**src/rtl/sweep_pkg.sv**
```systemverilog
// rtl/sweep_pkg.sv - sweeper state enum, N_IN limits and hold-counter width helper
package sweep_pkg;

  typedef enum logic [1:0] {
    IDLE = 2'd0,
    RUN  = 2'd1,
    DONE = 2'd2
  } state_t;

  localparam int N_IN_MIN = 1;
  localparam int N_IN_MAX = 16;

  // Width of a counter that runs 0..hold-1, never narrower than one bit.
  function automatic int hold_cnt_w(input int hold);
    return (hold <= 2) ? 1 : $clog2(hold);
  endfunction

endpackage

```
**src/rtl/sweep_bin2gray.sv**
```systemverilog
// rtl/sweep_bin2gray.sv - combinational binary index to Gray-code vector map
module sweep_bin2gray #(
  parameter int W = 4
) (
  input  logic [W-1:0] bin,
  output logic [W-1:0] gray
);

  assign gray = bin ^ (bin >> 1);

endmodule

```
**src/rtl/truth_table_sweeper.sv**
```systemverilog
// rtl/truth_table_sweeper.sv - exhaustive truth-table sweeper with error count and first-failure capture
// SWEEP_GRAY_EN: when defined, vectors are applied in Gray order instead of binary order.
module truth_table_sweeper
  import sweep_pkg::*;
#(
  parameter int N_IN  = 4,
  parameter int N_OUT = 1,
  parameter int HOLD  = 1
) (
  input  logic             clk,
  input  logic             rst,
  input  logic             start,
  output logic [N_IN-1:0]  vec_out,
  input  logic [N_OUT-1:0] dut_o,
  input  logic [N_OUT-1:0] exp_o,
  output logic             busy,
  output logic             done,
  output logic [N_IN:0]    err_cnt,
  output logic             first_err_valid,
  output logic [N_IN-1:0]  first_err_vec
);

  localparam int            HW        = hold_cnt_w(HOLD);
  localparam logic [HW-1:0] HOLD_LAST = HW'(HOLD - 1);
  localparam logic [N_IN:0] IDX_LAST  = {1'b0, {N_IN{1'b1}}};

  generate
    if (N_IN < N_IN_MIN || N_IN > N_IN_MAX || HOLD < 1) begin : g_bad_cfg
      $error("truth_table_sweeper: unsupported N_IN or HOLD");
    end
  endgenerate

  state_t          state;
  state_t          state_n;
  logic [N_IN:0]   idx;
  logic [N_IN:0]   idx_n;
  logic [HW-1:0]   hold_cnt;
  logic [HW-1:0]   hold_n;
  logic [N_IN:0]   err_n;
  logic            fev_n;
  logic [N_IN-1:0] fvec_n;
  logic [N_IN-1:0] vec_map;
  logic            mismatch;

`ifdef SWEEP_GRAY_EN
  sweep_bin2gray #(.W(N_IN)) u_bin2gray (
    .bin  (idx[N_IN-1:0]),
    .gray (vec_map)
  );
`else
  assign vec_map = idx[N_IN-1:0];
`endif

  assign mismatch = (dut_o != exp_o);
  assign vec_out  = vec_map;
  assign busy     = (state == RUN);
  assign done     = (state == DONE);

  always_ff @(posedge clk or posedge rst) begin
    if (rst) begin
      state           <= IDLE;
      idx             <= '0;
      hold_cnt        <= '0;
      err_cnt         <= '0;
      first_err_valid <= 1'b0;
      first_err_vec   <= '0;
    end else begin
      state           <= state_n;
      idx             <= idx_n;
      hold_cnt        <= hold_n;
      err_cnt         <= err_n;
      first_err_valid <= fev_n;
      first_err_vec   <= fvec_n;
    end
  end

  always_comb begin
    state_n = state;
    idx_n   = idx;
    hold_n  = hold_cnt;
    err_n   = err_cnt;
    fev_n   = first_err_valid;
    fvec_n  = first_err_vec;
    case (state)
      IDLE, DONE: begin
        if (start) begin
          state_n = RUN;
          idx_n   = '0;
          hold_n  = '0;
          err_n   = '0;
          fev_n   = 1'b0;
          fvec_n  = '0;
        end
      end
      RUN: begin
        // Compare only in the last hold cycle so the DUT gets HOLD-1 cycles to settle.
        if (hold_cnt == HOLD_LAST) begin
          if (mismatch) begin
            err_n = err_cnt + 1'b1;
            if (!first_err_valid) begin
              fev_n  = 1'b1;
              fvec_n = vec_map;
            end
          end
          if (idx == IDX_LAST) begin
            state_n = DONE;
          end else begin
            idx_n  = idx + 1'b1;
            hold_n = '0;
          end
        end else begin
          hold_n = hold_cnt + 1'b1;
        end
      end
      default: state_n = IDLE;
    endcase
  end

endmodule

```
**config.mk**
```make
export PLATFORM = ihp-sg13g2
export DESIGN_NAME = truth_table_sweeper
export DESIGN_NICKNAME = d
export VERILOG_FILES = /design/src/rtl/sweep_pkg.sv /design/src/rtl/sweep_bin2gray.sv /design/src/rtl/truth_table_sweeper.sv
export SDC_FILE = /design/constraint.sdc
export NUM_CORES = 1
export LEC_CHECK = 0
export BUFFER_PORTS_ARGS = -buffer_cell sg13g2_buf_2
export CAP_MARGIN = 25
export CORE_AREA = 18 18 81 84
export CTS_CLUSTER_SIZE = 5
export DETAILED_ROUTE_END_ITERATION = 8
export DIE_AREA = 0 0 99 102
export GPL_TIMING_DRIVEN = 1
export HOLD_SLACK_MARGIN = 0.06
export PLACE_DENSITY = 0.56
export RECOVER_POWER = 50
export REMOVE_ABC_BUFFERS = 1
export SETUP_SLACK_MARGIN = 0.4
export SLEW_MARGIN = 10
export SYNTH_ARGS = -nofsm -noshare
export SYNTH_HDL_FRONTEND = slang
export SYNTH_HIERARCHICAL = 1
export SYNTH_SLANG_ARGS = --single-unit
export TNS_END_PERCENT = 50
```
**constraint.sdc**
```tcl
create_clock -name clk -period 2.5 [get_ports clk]
set_input_delay 0.375 -clock clk [delete_from_list [all_inputs] [get_ports clk]]
set_output_delay 0.375 -clock clk [all_outputs]
set_load 0.01 [all_outputs]
```
==> run_summary.xml, run 1 <==
<?xml version="1.0" encoding="UTF-8"?>
<metrics>
  <group name="worst_setup_path">
    <metric name="cp_data_required_time" unit="ns">2.57</metric>
    <metric name="worstSetupStartpointType" unit="">flop</metric>
    <metric name="cp.arrival" unit="ns">1.32</metric>
    <metric name="critical_path.cell_chain" unit="">nand2b_1 -&gt; inv_1 -&gt; nand2_1 -&gt; nor2_2 -&gt; mux2_1</metric>
    <metric name="slowest_stage" unit="">sg13g2_nand2_1</metric>
    <metric name="worst-path-buf-inv" unit="">1</metric>
    <metric name="path_delay_family" unit="">simple AND/OR/NAND/NOR gates</metric>
    <metric name="crit_path_max_fanout" unit="">8</metric>
    <metric name="worst_path_largest_cell_delay" unit="ns">0.24</metric>
    <metric name="timing.setup.critical_path_class" unit="">reg -&gt; reg</metric>
    <metric name="setup.worst_path.end_class" unit="">flop</metric>
  </group>
  <group name="floorplanning">
    <metric name="die_width" unit="um">99</metric>
    <metric name="num_tapcells" unit="">0</metric>
    <metric name="pin_count" unit="">21</metric>
    <metric name="core" unit="um2">4010</metric>
    <metric name="initial_utilization" unit="">0.371</metric>
    <metric name="die_area" unit="um2">10100</metric>
    <metric name="core.rowCount" unit="">17</metric>
    <metric name="die_height" unit="um">102</metric>
  </group>
  <group name="run_status">
    <metric name="run_status" unit="">finished, final reports clean</metric>
  </group>
  <group name="pwr">
    <metric name="ir_worst_vdd" unit="uV">2360</metric>
    <metric name="leakage" unit="nW">148</metric>
    <metric name="power_per_cell_area" unit="nW/um2">547</metric>
  </group>
  <group name="place">
    <metric name="port_buffers" unit="">20</metric>
    <metric name="gp_routability_congestion" unit="">0.471</metric>
    <metric name="hpwlAfterDp" unit="um">2010</metric>
    <metric name="placed_cells_incl_taps" unit="">101</metric>
    <metric name="dpl-instance-area" unit="um2">1650</metric>
  </group>
  <group name="clocking">
    <metric name="cts.sinks" unit="">17</metric>
    <metric name="cts.reportedPaths.clkPinSlew" unit="ns">0.06</metric>
    <metric name="clock_tree.htree_level_count" unit="">2</metric>
    <metric name="tritoncts_buffers" unit="">5</metric>
    <metric name="clockRootBuffer" unit="">sg13g2_buf_2</metric>
    <metric name="tritoncts_clock_tree" unit="">built</metric>
    <metric name="cts_resized" unit="">0</metric>
    <metric name="clock_tree.buffer_depth" unit="">2</metric>
    <metric name="post-cts-setup-buffers" unit="">0</metric>
    <metric name="clk_latency" unit="ns">0.19</metric>
    <metric name="hold_buffers" unit="">0</metric>
  </group>
  <group name="timing">
    <metric name="slew_headroom" unit="">0.881</metric>
    <metric name="drv_fanout" unit="">0</metric>
    <metric name="fin_crit" unit="ns">1.25</metric>
    <metric name="maxSlewViolCount" unit="">0</metric>
    <metric name="hold_violations" unit="">0</metric>
    <metric name="fmax" unit="GHz">0.800</metric>
    <metric name="fin_tns_setup" unit="ns">0</metric>
    <metric name="unrepaired_setup_endpoints_after_global_routing" unit="">false</metric>
    <metric name="post-route-period-util" unit="">0.500</metric>
    <metric name="finalSetupViolations" unit="">0</metric>
    <metric name="worst_clock_skew" unit="ns">0.00763</metric>
    <metric name="tightestPinTransition" unit="ns">0.297</metric>
  </group>
  <group name="route">
    <metric name="detailedRoute.firstIterationViolations" unit="">53</metric>
    <metric name="firstDrtPassIters" unit="">2</metric>
    <metric name="detail-route-antenna-nets" unit="">0</metric>
    <metric name="avg_vias_per_cell" unit="">5.83</metric>
    <metric name="detailroute.via_count" unit="">636</metric>
    <metric name="routedWlPerCell" unit="um">24.2</metric>
    <metric name="drc" unit="">0</metric>
    <metric name="drt_wl_total" unit="um">2640</metric>
  </group>
  <group name="logic_synthesis">
    <metric name="synth.avg_cell_area" unit="um2">17.9</metric>
    <metric name="synth.distinct_cells" unit="">21</metric>
    <metric name="ys.warnings.count" unit="">3</metric>
    <metric name="seq_area_frac_synth" unit="">0.560</metric>
    <metric name="synth_top_cells_by_count" unit="">sg13g2_dfrbpq_1, sg13g2_o21ai_1, sg13g2_mux2_1, sg13g2_nand2b_1</metric>
    <metric name="most_frequent_cell_after_synthesis" unit="">sg13g2_dfrbpq_1</metric>
    <metric name="syn-cell-area" unit="um2">1490</metric>
    <metric name="synth_top_cell_by_area" unit="">sg13g2_dfrbpq_1</metric>
    <metric name="syn_inst" unit="">83</metric>
    <metric name="post_synth_main_area_contributors" unit="">sg13g2_dfrbpq_1, sg13g2_o21ai_1, sg13g2_mux2_1</metric>
    <metric name="synth.top_cell.area_share" unit="">0.560</metric>
    <metric name="synth_seq_cells" unit="">17</metric>
    <metric name="synthFlopType" unit="">sg13g2_dfrbpq_1</metric>
  </group>
  <group name="grt">
    <metric name="grt_antenna_before_repair" unit="">0</metric>
    <metric name="global_route_wire_length_before_repair" unit="um">4230</metric>
    <metric name="gr-usage-all-layers" unit="">0.0408</metric>
    <metric name="pin_count_of_the_biggest_net_entering_global_routing" unit="">9</metric>
    <metric name="via_count_of_the_first_global_routing_pass" unit="">676</metric>
    <metric name="grt.overflow.total" unit="">0</metric>
  </group>
  <group name="cells_and_area">
    <metric name="share_of_post_route_cells_with_drive_strength_above_1" unit="">0.193</metric>
    <metric name="final_cell_area" unit="um2">1700</metric>
    <metric name="total_number_of_nets_in_the_final_design" unit="">113</metric>
    <metric name="multiInputGateArea" unit="um2">584</metric>
    <metric name="insertedDiodeCount" unit="">0</metric>
    <metric name="area_growth_syn_to_layout" unit="%">14.3</metric>
    <metric name="final_cell_count_no_fill" unit="">109</metric>
    <metric name="fillers" unit="">266</metric>
    <metric name="layout.area.seq" unit="um2">833</metric>
  </group>
  <group name="job">
    <metric name="timing.max_cap.violations" unit="">0</metric>
  </group>
  <group name="hold_path">
    <metric name="hold_class" unit="">reg -&gt; reg</metric>
  </group>
</metrics>
[cell type report]
type | count | area share
clock inverter | 3 | 0.00961
clock buffer | 5 | 0.0267
timing repair buffer | 23 | 0.114
multi-input combinational | 56 | 0.344
sequential | 17 | 0.490
inverter | 5 | 0.0160
[report_power, final]
group | internal, mW | switching, mW
Clock | 0.0433 | 0.0620
Combinational | 0.126 | 0.140
Sequential | 0.500 | 0.0599
Total | 0.669 | 0.261
[flip-flops by register name (all words and copies together), names as in the netlist]
signal           cells
state                2
first_err_valid      1
idx                  5
err_cnt              5
first_err_vec        4
[placed cells by master (no fill, tap or decap), drive strengths merged, types with 4 or more instances in the layout]
| master | count |
|---|---|
| buf | 28 |
| and2 | 4 |
| nand2b | 5 |
| nand2 | 4 |
| inv | 8 |
| mux2 | 5 |
| a21oi | 4 |
| nand3 | 4 |
| o21ai | 11 |
| dfrbpq | 17 |
| nor2b | 4 |
[final timing paths]
check | startpoint | end | slack [ns] | cells after the start
worst max-delay path | state[0] | first_err_vec[1] | 1.25 | 5
worst min-delay path | idx[4] | idx[4] | 0.30 | 1
worst max register to register | state[0] | first_err_vec[1] | 1.25 | 5
worst min register to register | idx[4] | idx[4] | 0.30 | 1
max in group asynchronous | rst | first_err_vec[1] | 1.79 | 3
min in group asynchronous | rst | err_cnt[3] | 0.41 | 2
[per-layer routing]
metal / track usage / routed length, um / share of wire
Metal5: 0 / 0 / 0
Metal4: 0 / 20 / 0.0076
Metal3: 0.0580 / 1020 / 0.39
Metal2: 0.110 / 1600 / 0.61
[kinds of logic (layout without fill, tap and decap cells)]
kind of cell	count (synthesis)	count (layout)	share of synthesized area
xor gates and xnor gates	3	3	0.0293
AOI/OAI and AO/OA	18	18	0.117
and+or+nand+nor	30	30	0.188
DFF	17	17	0.560
buffers and inverters	10	36	0.0451
muxes	5	5	0.0610
[per-stage QoR]
step | hold WS (ns) | power, mW | utilization | setup slack (ns)
5_1_grt | 0.318 | 0.991 | 0.424 | 1.14
2_1_floorplan | 0.268 | 0.723 | - | 1.42
6_report | 0.301 | 0.930 | 0.424 | 1.25
3_3_place_gp | 0.286 | 0.840 | 0.412 | 1.30
3_5_place_dp | 0.286 | 0.846 | 0.412 | 1.27
4_1_cts | 0.302 | 0.951 | 0.428 | 1.34
Power figures use the tool's default switching activity.
==> run 2, diff against run 1 <==
--- a/config.mk
+++ b/config.mk
@@ -5,6 +5,7 @@
 export SDC_FILE = /design/constraint.sdc
 export NUM_CORES = 1
 export LEC_CHECK = 0
+export ABC_AREA = 1
 export BUFFER_PORTS_ARGS = -buffer_cell sg13g2_buf_2
 export CAP_MARGIN = 25
 export CORE_AREA = 18 18 81 84
@@ -13,7 +14,7 @@
 export DIE_AREA = 0 0 99 102
 export GPL_TIMING_DRIVEN = 1
 export HOLD_SLACK_MARGIN = 0.06
-export PLACE_DENSITY = 0.56
+export PLACE_DENSITY = 0.61
 export RECOVER_POWER = 50
 export REMOVE_ABC_BUFFERS = 1
 export SETUP_SLACK_MARGIN = 0.4
==> constraint.sdc (replaced) <==
create_clock -name clk -period 1.1 [get_ports clk]
set_input_delay 0.165 -clock clk [delete_from_list [all_inputs] [get_ports clk]]
set_output_delay 0.165 -clock clk [all_outputs]
set_load 0.01 [all_outputs]
==> run 2 against run 1 <==
Sequential cell count unchanged. Setup slack got worse by 1.1 ns. Via count up 27%. Critical endpoint is now err_cnt[1]. Highest routed layer unchanged. Routed wire length is 14% higher. Power increased to 2.7 times the previous value.
==> run_summary.xml, run 2 <==
<?xml version="1.0" encoding="UTF-8"?>
<metrics>
  <group name="worst_setup_path">
    <metric name="cpMostUsedCell" unit="">sg13g2_inv_4</metric>
    <metric name="timing.setup.critical_path_class" unit="">reg -&gt; reg</metric>
    <metric name="reg2reg_slack" unit="ns">0.18</metric>
    <metric name="crit_path_max_fanout" unit="">4</metric>
    <metric name="worst_path_largest_cell_delay" unit="ns">0.20</metric>
    <metric name="timing.critical_path.depth" unit="">8</metric>
    <metric name="slowest_stage" unit="">sg13g2_dfrbpq_2</metric>
    <metric name="worst-path-buf-inv" unit="">4</metric>
    <metric name="critical_path.reg2reg.startpoint" unit="">state[1]</metric>
    <metric name="rr_worst_depth" unit="">8</metric>
    <metric name="setup.worst_path.end_class" unit="">flop</metric>
    <metric name="critical_path.cell_chain" unit="">inv_4 -&gt; nand2_1 -&gt; inv_4 -&gt; nand3b_1 -&gt; buf_1 -&gt; inv_2 -&gt; nand3_1 -&gt; o21ai_1</metric>
    <metric name="worstSetupStartpointType" unit="">flop</metric>
    <metric name="cp.arrival" unit="ns">0.97</metric>
    <metric name="rr_endpoint" unit="">err_cnt[1]</metric>
    <metric name="path_delay_family" unit="">simple AND/OR/NAND/NOR gates</metric>
    <metric name="cp_data_required_time" unit="ns">1.16</metric>
  </group>
  <group name="timing">
    <metric name="post-route-period-util" unit="">0.832</metric>
    <metric name="fin_crit" unit="ns">0.915</metric>
    <metric name="fin_tns_setup" unit="ns">0</metric>
    <metric name="drv_fanout" unit="">0</metric>
    <metric name="slew_headroom" unit="">0.913</metric>
    <metric name="finalSetupViolations" unit="">0</metric>
    <metric name="fmax" unit="GHz">1.09</metric>
    <metric name="unrepaired_setup_endpoints_after_global_routing" unit="">true</metric>
    <metric name="worst_clock_skew" unit="ns">0.00986</metric>
    <metric name="tightestPinTransition" unit="ns">0.218</metric>
    <metric name="maxSlewViolCount" unit="">0</metric>
    <metric name="hold_violations" unit="">0</metric>
    <metric name="hold_ws" unit="ns">0.195</metric>
  </group>
  <group name="route">
    <metric name="detailroute.via_count" unit="">807</metric>
    <metric name="routedWlPerCell" unit="um">20.2</metric>
    <metric name="firstDrtPassIters" unit="">4</metric>
    <metric name="avg_vias_per_cell" unit="">5.42</metric>
    <metric name="drt_wl_total" unit="um">3010</metric>
    <metric name="detailedRoute.firstIterationViolations" unit="">88</metric>
    <metric name="drc" unit="">0</metric>
    <metric name="detail-route-antenna-nets" unit="">0</metric>
  </group>
  <group name="clocking">
    <metric name="clk_latency" unit="ns">0.19</metric>
    <metric name="tritoncts_buffers" unit="">5</metric>
    <metric name="cts.sinks" unit="">17</metric>
    <metric name="clock_tree.htree_level_count" unit="">2</metric>
    <metric name="clock_tree.buffer_depth" unit="">2</metric>
    <metric name="tritoncts_clock_tree" unit="">built</metric>
    <metric name="cts.reportedPaths.clkPinSlew" unit="ns">0.06</metric>
    <metric name="hold_buffers" unit="">0</metric>
    <metric name="clockRootBuffer" unit="">sg13g2_buf_2</metric>
  </group>
  <group name="floorplanning">
    <metric name="core.rowCount" unit="">17</metric>
    <metric name="die_area" unit="um2">10100</metric>
    <metric name="die_height" unit="um">102</metric>
    <metric name="num_tapcells" unit="">0</metric>
    <metric name="die_width" unit="um">99</metric>
    <metric name="pin_count" unit="">21</metric>
    <metric name="initial_utilization" unit="">0.387</metric>
    <metric name="core" unit="um2">4010</metric>
  </group>
  <group name="cells_and_area">
    <metric name="fillers" unit="">264</metric>
    <metric name="layout.cells.most_common" unit="">sg13g2_nand2_1</metric>
    <metric name="insertedDiodeCount" unit="">0</metric>
    <metric name="final_cell_area" unit="um2">1910</metric>
    <metric name="final_cell_mix" unit="">sg13g2_nand2_1, sg13g2_buf_1, sg13g2_buf_2</metric>
    <metric name="total_number_of_nets_in_the_final_design" unit="">153</metric>
    <metric name="share_of_post_route_cells_with_drive_strength_above_1" unit="">0.235</metric>
    <metric name="final_cell_count_no_fill" unit="">149</metric>
    <metric name="area_growth_syn_to_layout" unit="%">23.3</metric>
    <metric name="top_registers" unit="">err_cnt (5), idx (5), first_err_vec (4)</metric>
    <metric name="layout.core_utilization" unit="">0.477</metric>
  </group>
  <group name="pwr">
    <metric name="leakage" unit="nW">136</metric>
    <metric name="power_per_cell_area" unit="nW/um2">1290</metric>
    <metric name="ir_worst_vdd" unit="uV">7980</metric>
  </group>
  <group name="place">
    <metric name="placed_cells_incl_taps" unit="">129</metric>
    <metric name="dpl-instance-area" unit="um2">1730</metric>
    <metric name="port_buffers" unit="">20</metric>
    <metric name="gp_routability_congestion" unit="">0.456</metric>
    <metric name="hpwlAfterDp" unit="um">2230</metric>
  </group>
  <group name="grt">
    <metric name="global_route_wire_length_before_repair" unit="um">5120</metric>
    <metric name="grt.overflow.total" unit="">0</metric>
    <metric name="pin_count_of_the_biggest_net_entering_global_routing" unit="">9</metric>
    <metric name="grt_antenna_before_repair" unit="">0</metric>
    <metric name="gr-usage-all-layers" unit="">0.0478</metric>
    <metric name="via_count_of_the_first_global_routing_pass" unit="">802</metric>
  </group>
  <group name="logic_synthesis">
    <metric name="most_frequent_cell_after_synthesis" unit="">sg13g2_nand2_1</metric>
    <metric name="synth_seq_cells" unit="">17</metric>
    <metric name="synth_top_cells_by_count" unit="">sg13g2_nand2_1, sg13g2_nand3_1, sg13g2_dfrbpq_1</metric>
    <metric name="synthFlopType" unit="">sg13g2_dfrbpq_1</metric>
    <metric name="seq_area_frac_synth" unit="">0.537</metric>
    <metric name="syn_inst" unit="">109</metric>
    <metric name="post_synth_main_area_contributors" unit="">sg13g2_dfrbpq_1, sg13g2_nand2_1, sg13g2_nand3_1</metric>
    <metric name="synth.distinct_cells" unit="">15</metric>
    <metric name="syn-cell-area" unit="um2">1550</metric>
    <metric name="ys.warnings.count" unit="">3</metric>
    <metric name="synth.avg_cell_area" unit="um2">14.2</metric>
    <metric name="synth.top_cell.area_share" unit="">0.537</metric>
    <metric name="synth_top_cell_by_area" unit="">sg13g2_dfrbpq_1</metric>
  </group>
  <group name="hold_path">
    <metric name="hold_class" unit="">in -&gt; async</metric>
  </group>
  <group name="run_status">
    <metric name="run_status" unit="">finished, final reports clean</metric>
  </group>
  <group name="job">
    <metric name="timing.max_cap.violations" unit="">0</metric>
  </group>
</metrics>
==> run 2: cell types whose count changed after synthesis, sizes merged, moves of 4 or more <==
cell	delta
and2	-4
inv	+12
mux2	-5
nand2	+30
nand2b	-4
nand3	+14
nor2	+5
o21ai	-6
==> run 2: repair_timing <==
action,in CTS,in global routing
pin swaps,5,3
setup buffers,10,2
setup endpoints to repair,20,28
resized for setup,10,3
==> run 2: report_power, final <==
group          internal, mW  switching, mW  total, mW
clock network        0.0985          0.144      0.243
logic                 0.379          0.528      0.907
registers              1.20          0.118       1.32
==> run 2: per-layer routing <==
metal,routed length (um),global-route usage
Metal5,0,0
Metal4,130,0
Metal2,1720,0.132
Metal3,1160,0.0658
==> run 2: worst max path at each step <==
stage	start	slack [ns]	end
after CTS	state[1]	0.20	first_err_vec[3]
final	state[1]	0.18	err_cnt[1]
after detailed placement	state[0]	0.11	err_cnt[0]
after global routing	state[1]	0.09	first_err_vec[2]
after floorplan	state[0]	0.21	first_err_vec[0]
after global placement	state[0]	0.16	err_cnt[0]
==> run 2: through the flow <==
| stage | power [mW] | setup slack [ns] |
|---|---|---|
| final | 2.47 | 0.185 |
| after global routing | 2.68 | 0.0864 |
| after CTS | 2.48 | 0.201 |
| after detailed placement | 2.12 | 0.115 |
| after global placement | 2.10 | 0.163 |
| after floorplan | 1.79 | 0.209 |
==> run 2: cells by family (layout without fill, tap and decap cells) <==
kind of cell    after synthesis  in the layout  share of synthesized area
compound gates                6              6                     0.0351
buf+inv                      21             61                     0.0865
flops                        17             17                      0.537
simple gates                 65             65                      0.342
==> run 2: layout make-up <==
cell class                      count  area, um2  area share
Timing Repair Buffer               36        303       0.158
Inverter                           17        107      0.0560
Sequential cell                    17        840       0.439
Multi-Input combinational cell     71        601       0.314
Clock inverter                      3       16.3     0.00854
Clock buffer                        5       45.4      0.0237
==> run 3, diff against run 2 <==
--- a/config.mk
+++ b/config.mk
@@ -5,7 +5,7 @@
 export SDC_FILE = /design/constraint.sdc
 export NUM_CORES = 1
 export LEC_CHECK = 0
-export ABC_AREA = 1
+export ABC_AREA = 0
 export BUFFER_PORTS_ARGS = -buffer_cell sg13g2_buf_2
 export CAP_MARGIN = 25
 export CORE_AREA = 18 18 81 84
@@ -14,7 +14,7 @@
 export DIE_AREA = 0 0 99 102
 export GPL_TIMING_DRIVEN = 1
 export HOLD_SLACK_MARGIN = 0.06
-export PLACE_DENSITY = 0.61
+export PLACE_DENSITY = 0.59
 export RECOVER_POWER = 50
 export REMOVE_ABC_BUFFERS = 1
 export SETUP_SLACK_MARGIN = 0.4
==> constraint.sdc (replaced) <==
create_clock -name clk -period 0.8 [get_ports clk]
set_input_delay 0.12 -clock clk [delete_from_list [all_inputs] [get_ports clk]]
set_output_delay 0.12 -clock clk [all_outputs]
set_load 0.01 [all_outputs]
==> run 3 against run 2 <==
The flow now finishes with violations (negative setup slack). Core utilization is 8.0 points higher. Setup slack got worse by 0.30 ns. Non-clock buffer count increased by 16. Via count fell by 9.5%. Global-route usage decreased by 0.63 points. Sequential cell count stayed put. Clock-buffer cell count unchanged. Critical endpoint is now first_err_vec[1].
==> run_summary.xml, run 3 (synthesized netlist as in run 1, its figures left out) <==
<?xml version="1.0" encoding="UTF-8"?>
<metrics>
  <group name="run_status">
    <metric name="violations_in_the_final_reports" unit="">negative setup slack</metric>
    <metric name="run_status" unit="">complete, but fails checks</metric>
  </group>
  <group name="cells_and_area">
    <metric name="share_of_post_route_cells_with_drive_strength_above_1" unit="">0.449</metric>
    <metric name="final_cell_mix" unit="">sg13g2_buf_2, sg13g2_buf_1, sg13g2_buf_8</metric>
    <metric name="layout.area.seq" unit="um2">849</metric>
    <metric name="layout.core_utilization" unit="">0.557</metric>
    <metric name="layout.cells.most_common" unit="">sg13g2_buf_2</metric>
    <metric name="multiInputGateArea" unit="um2">631</metric>
    <metric name="total_number_of_nets_in_the_final_design" unit="">142</metric>
    <metric name="fillers" unit="">220</metric>
    <metric name="area_growth_syn_to_layout" unit="%">50.0</metric>
    <metric name="top_registers" unit="">err_cnt (5), idx (5), first_err_vec (4)</metric>
    <metric name="insertedDiodeCount" unit="">0</metric>
  </group>
  <group name="route">
    <metric name="avg_vias_per_cell" unit="">5.29</metric>
    <metric name="drt_wl_total" unit="um">2930</metric>
    <metric name="drc" unit="">0</metric>
    <metric name="detailedRoute.firstIterationViolations" unit="">23</metric>
    <metric name="detailroute.via_count" unit="">730</metric>
    <metric name="firstDrtPassIters" unit="">3</metric>
    <metric name="detail-route-antenna-nets" unit="">0</metric>
    <metric name="routedWlPerCell" unit="um">21.3</metric>
  </group>
  <group name="place">
    <metric name="dpl_worst_slack" unit="ns">-0.0869</metric>
    <metric name="hpwlAfterDp" unit="um">2120</metric>
    <metric name="port_buffers" unit="">20</metric>
    <metric name="gp_routability_congestion" unit="">0.471</metric>
  </group>
  <group name="floorplanning">
    <metric name="pin_count" unit="">21</metric>
    <metric name="num_tapcells" unit="">0</metric>
    <metric name="core.rowCount" unit="">17</metric>
    <metric name="die_area" unit="um2">10100</metric>
    <metric name="die_width" unit="um">99</metric>
    <metric name="initial_utilization" unit="">0.371</metric>
    <metric name="core" unit="um2">4010</metric>
    <metric name="die_height" unit="um">102</metric>
  </group>
  <group name="clocking">
    <metric name="clock_tree.buffer_depth" unit="">2</metric>
    <metric name="tritoncts_clock_tree" unit="">built</metric>
    <metric name="tritoncts_buffers" unit="">5</metric>
    <metric name="cts.sinks" unit="">17</metric>
    <metric name="clockRootBuffer" unit="">sg13g2_buf_2</metric>
    <metric name="cts.reportedPaths.clkPinSlew" unit="ns">0.06</metric>
    <metric name="clk_latency" unit="ns">0.18</metric>
    <metric name="clock_tree.htree_level_count" unit="">2</metric>
  </group>
  <group name="timing">
    <metric name="post-route-period-util" unit="">1.15</metric>
    <metric name="slew_headroom" unit="">0.914</metric>
    <metric name="hold_violations" unit="">0</metric>
    <metric name="hold_ws" unit="ns">0.146</metric>
    <metric name="maxSlewViolCount" unit="">0</metric>
    <metric name="worst_clock_skew" unit="ns">0.00747</metric>
    <metric name="finalSetupViolations" unit="">15</metric>
    <metric name="fin_crit" unit="ns">0.919</metric>
    <metric name="fmax" unit="GHz">1.09</metric>
    <metric name="unrepaired_setup_endpoints_after_global_routing" unit="">true</metric>
    <metric name="drv_fanout" unit="">0</metric>
    <metric name="tightestPinTransition" unit="ns">0.216</metric>
    <metric name="worst_setup_slack_after_layout" unit="ns">-0.119</metric>
  </group>
  <group name="pwr">
    <metric name="ir_worst_vdd" unit="uV">12200</metric>
    <metric name="power_per_cell_area" unit="nW/um2">1700</metric>
    <metric name="leakage" unit="nW">130</metric>
  </group>
  <group name="grt">
    <metric name="gr-usage-all-layers" unit="">0.0415</metric>
    <metric name="global_route_wire_length_before_repair" unit="um">4520</metric>
    <metric name="grt_antenna_before_repair" unit="">0</metric>
    <metric name="pin_count_of_the_biggest_net_entering_global_routing" unit="">9</metric>
    <metric name="via_count_of_the_first_global_routing_pass" unit="">763</metric>
    <metric name="grt.overflow.total" unit="">0</metric>
  </group>
  <group name="job">
    <metric name="timing.max_cap.violations" unit="">0</metric>
  </group>
  <group name="worst_setup_path">
    <metric name="cp_data_required_time" unit="ns">0.86</metric>
    <metric name="endpoint" unit="">first_err_vec[1]</metric>
    <metric name="timing.setup.critical_path_class" unit="">reg -&gt; reg</metric>
    <metric name="critical_path.reg2reg.startpoint" unit="">state[1]</metric>
    <metric name="crit_path_max_fanout" unit="">4</metric>
    <metric name="cp.arrival" unit="ns">0.98</metric>
    <metric name="setup.worst_path.end_class" unit="">flop</metric>
    <metric name="worstSetupStartpointType" unit="">flop</metric>
    <metric name="reg2reg_slack" unit="ns">-0.12</metric>
    <metric name="rr_worst_depth" unit="">6</metric>
    <metric name="timing.critical_path.from" unit="">state[1]</metric>
    <metric name="rr_endpoint" unit="">first_err_vec[1]</metric>
  </group>
  <group name="hold_path">
    <metric name="hold_class" unit="">in -&gt; reg</metric>
  </group>
</metrics>
-- run 3: where the power goes --
part	internal [mW]	switching, mW
Clock	0.135	0.190
Combinational	1.05	0.705
Sequential	1.59	0.119
Total	2.77	1.01
-- run 3: how the worst min path moves through the flow --
stage	endpoint	cells past startpoint	startpoint	slack [ns]
2_1_floorplan	state[1]	2	start	0.24
3_3_place_gp	idx[4]	1	idx[4]	0.29
3_5_place_dp	idx[4]	1	idx[4]	0.28
4_1_cts	state[1]	3	start	0.15
5_1_grt	state[1]	3	start	0.12
6_report	state[1]	3	start	0.15
-- run 3: worst max-delay path, cell delays in order, from the launching register on --
cell	delay [ns]
sg13g2_dfrbpq_1	0.18
sg13g2_nand2b_1	0.11
sg13g2_inv_2	0.07
sg13g2_buf_8	0.08
sg13g2_nand2_2	0.05
sg13g2_nor2_2	0.12
sg13g2_mux2_1	0.19
-- run 3: through the flow --
step	setup TNS, ns	std cells	power [mW]	instance area (um2)
floorplan	-0.854	78	2.26	1450
global placement	-0.339	121	2.78	1820
detailed placement	-0.454	121	2.79	1820
CTS	-0.823	131	3.39	2020
global route	-2.24	138	4.00	2230
finish	-1.29	138	3.79	2230
-- run 3: routing by layer --
metal / share of wire / global-route usage / routed length, um / up-vias
Metal5: 0 / 0 / 0 / -
Metal4: 0.0024 / 0 / 7 / 0
Metal3: 0.38 / 0.0624 / 1110 / 4
Metal1: - / - / - / 403
Metal2: 0.62 / 0.108 / 1810 / 323
-- run 3: repair_timing --
item | 4_1_cts | 5_1_grt
setup endpoints to repair | 38 | 33
resized for setup | 22 | 27
hold buffers | 0 | 0
gates cloned | 0 | 0
pin swaps | 4 | 10
setup buffers | 2 | 7
-- run 3: final cells by class --
cell class / instances / share of cell area
Inverter: 5 / 0.0130
Multi-Input combinational cell: 56 / 0.283
Sequential cell: 17 / 0.380
Clock inverter: 3 / 0.00732
Clock buffer: 5 / 0.0203
Timing Repair Buffer: 52 / 0.296
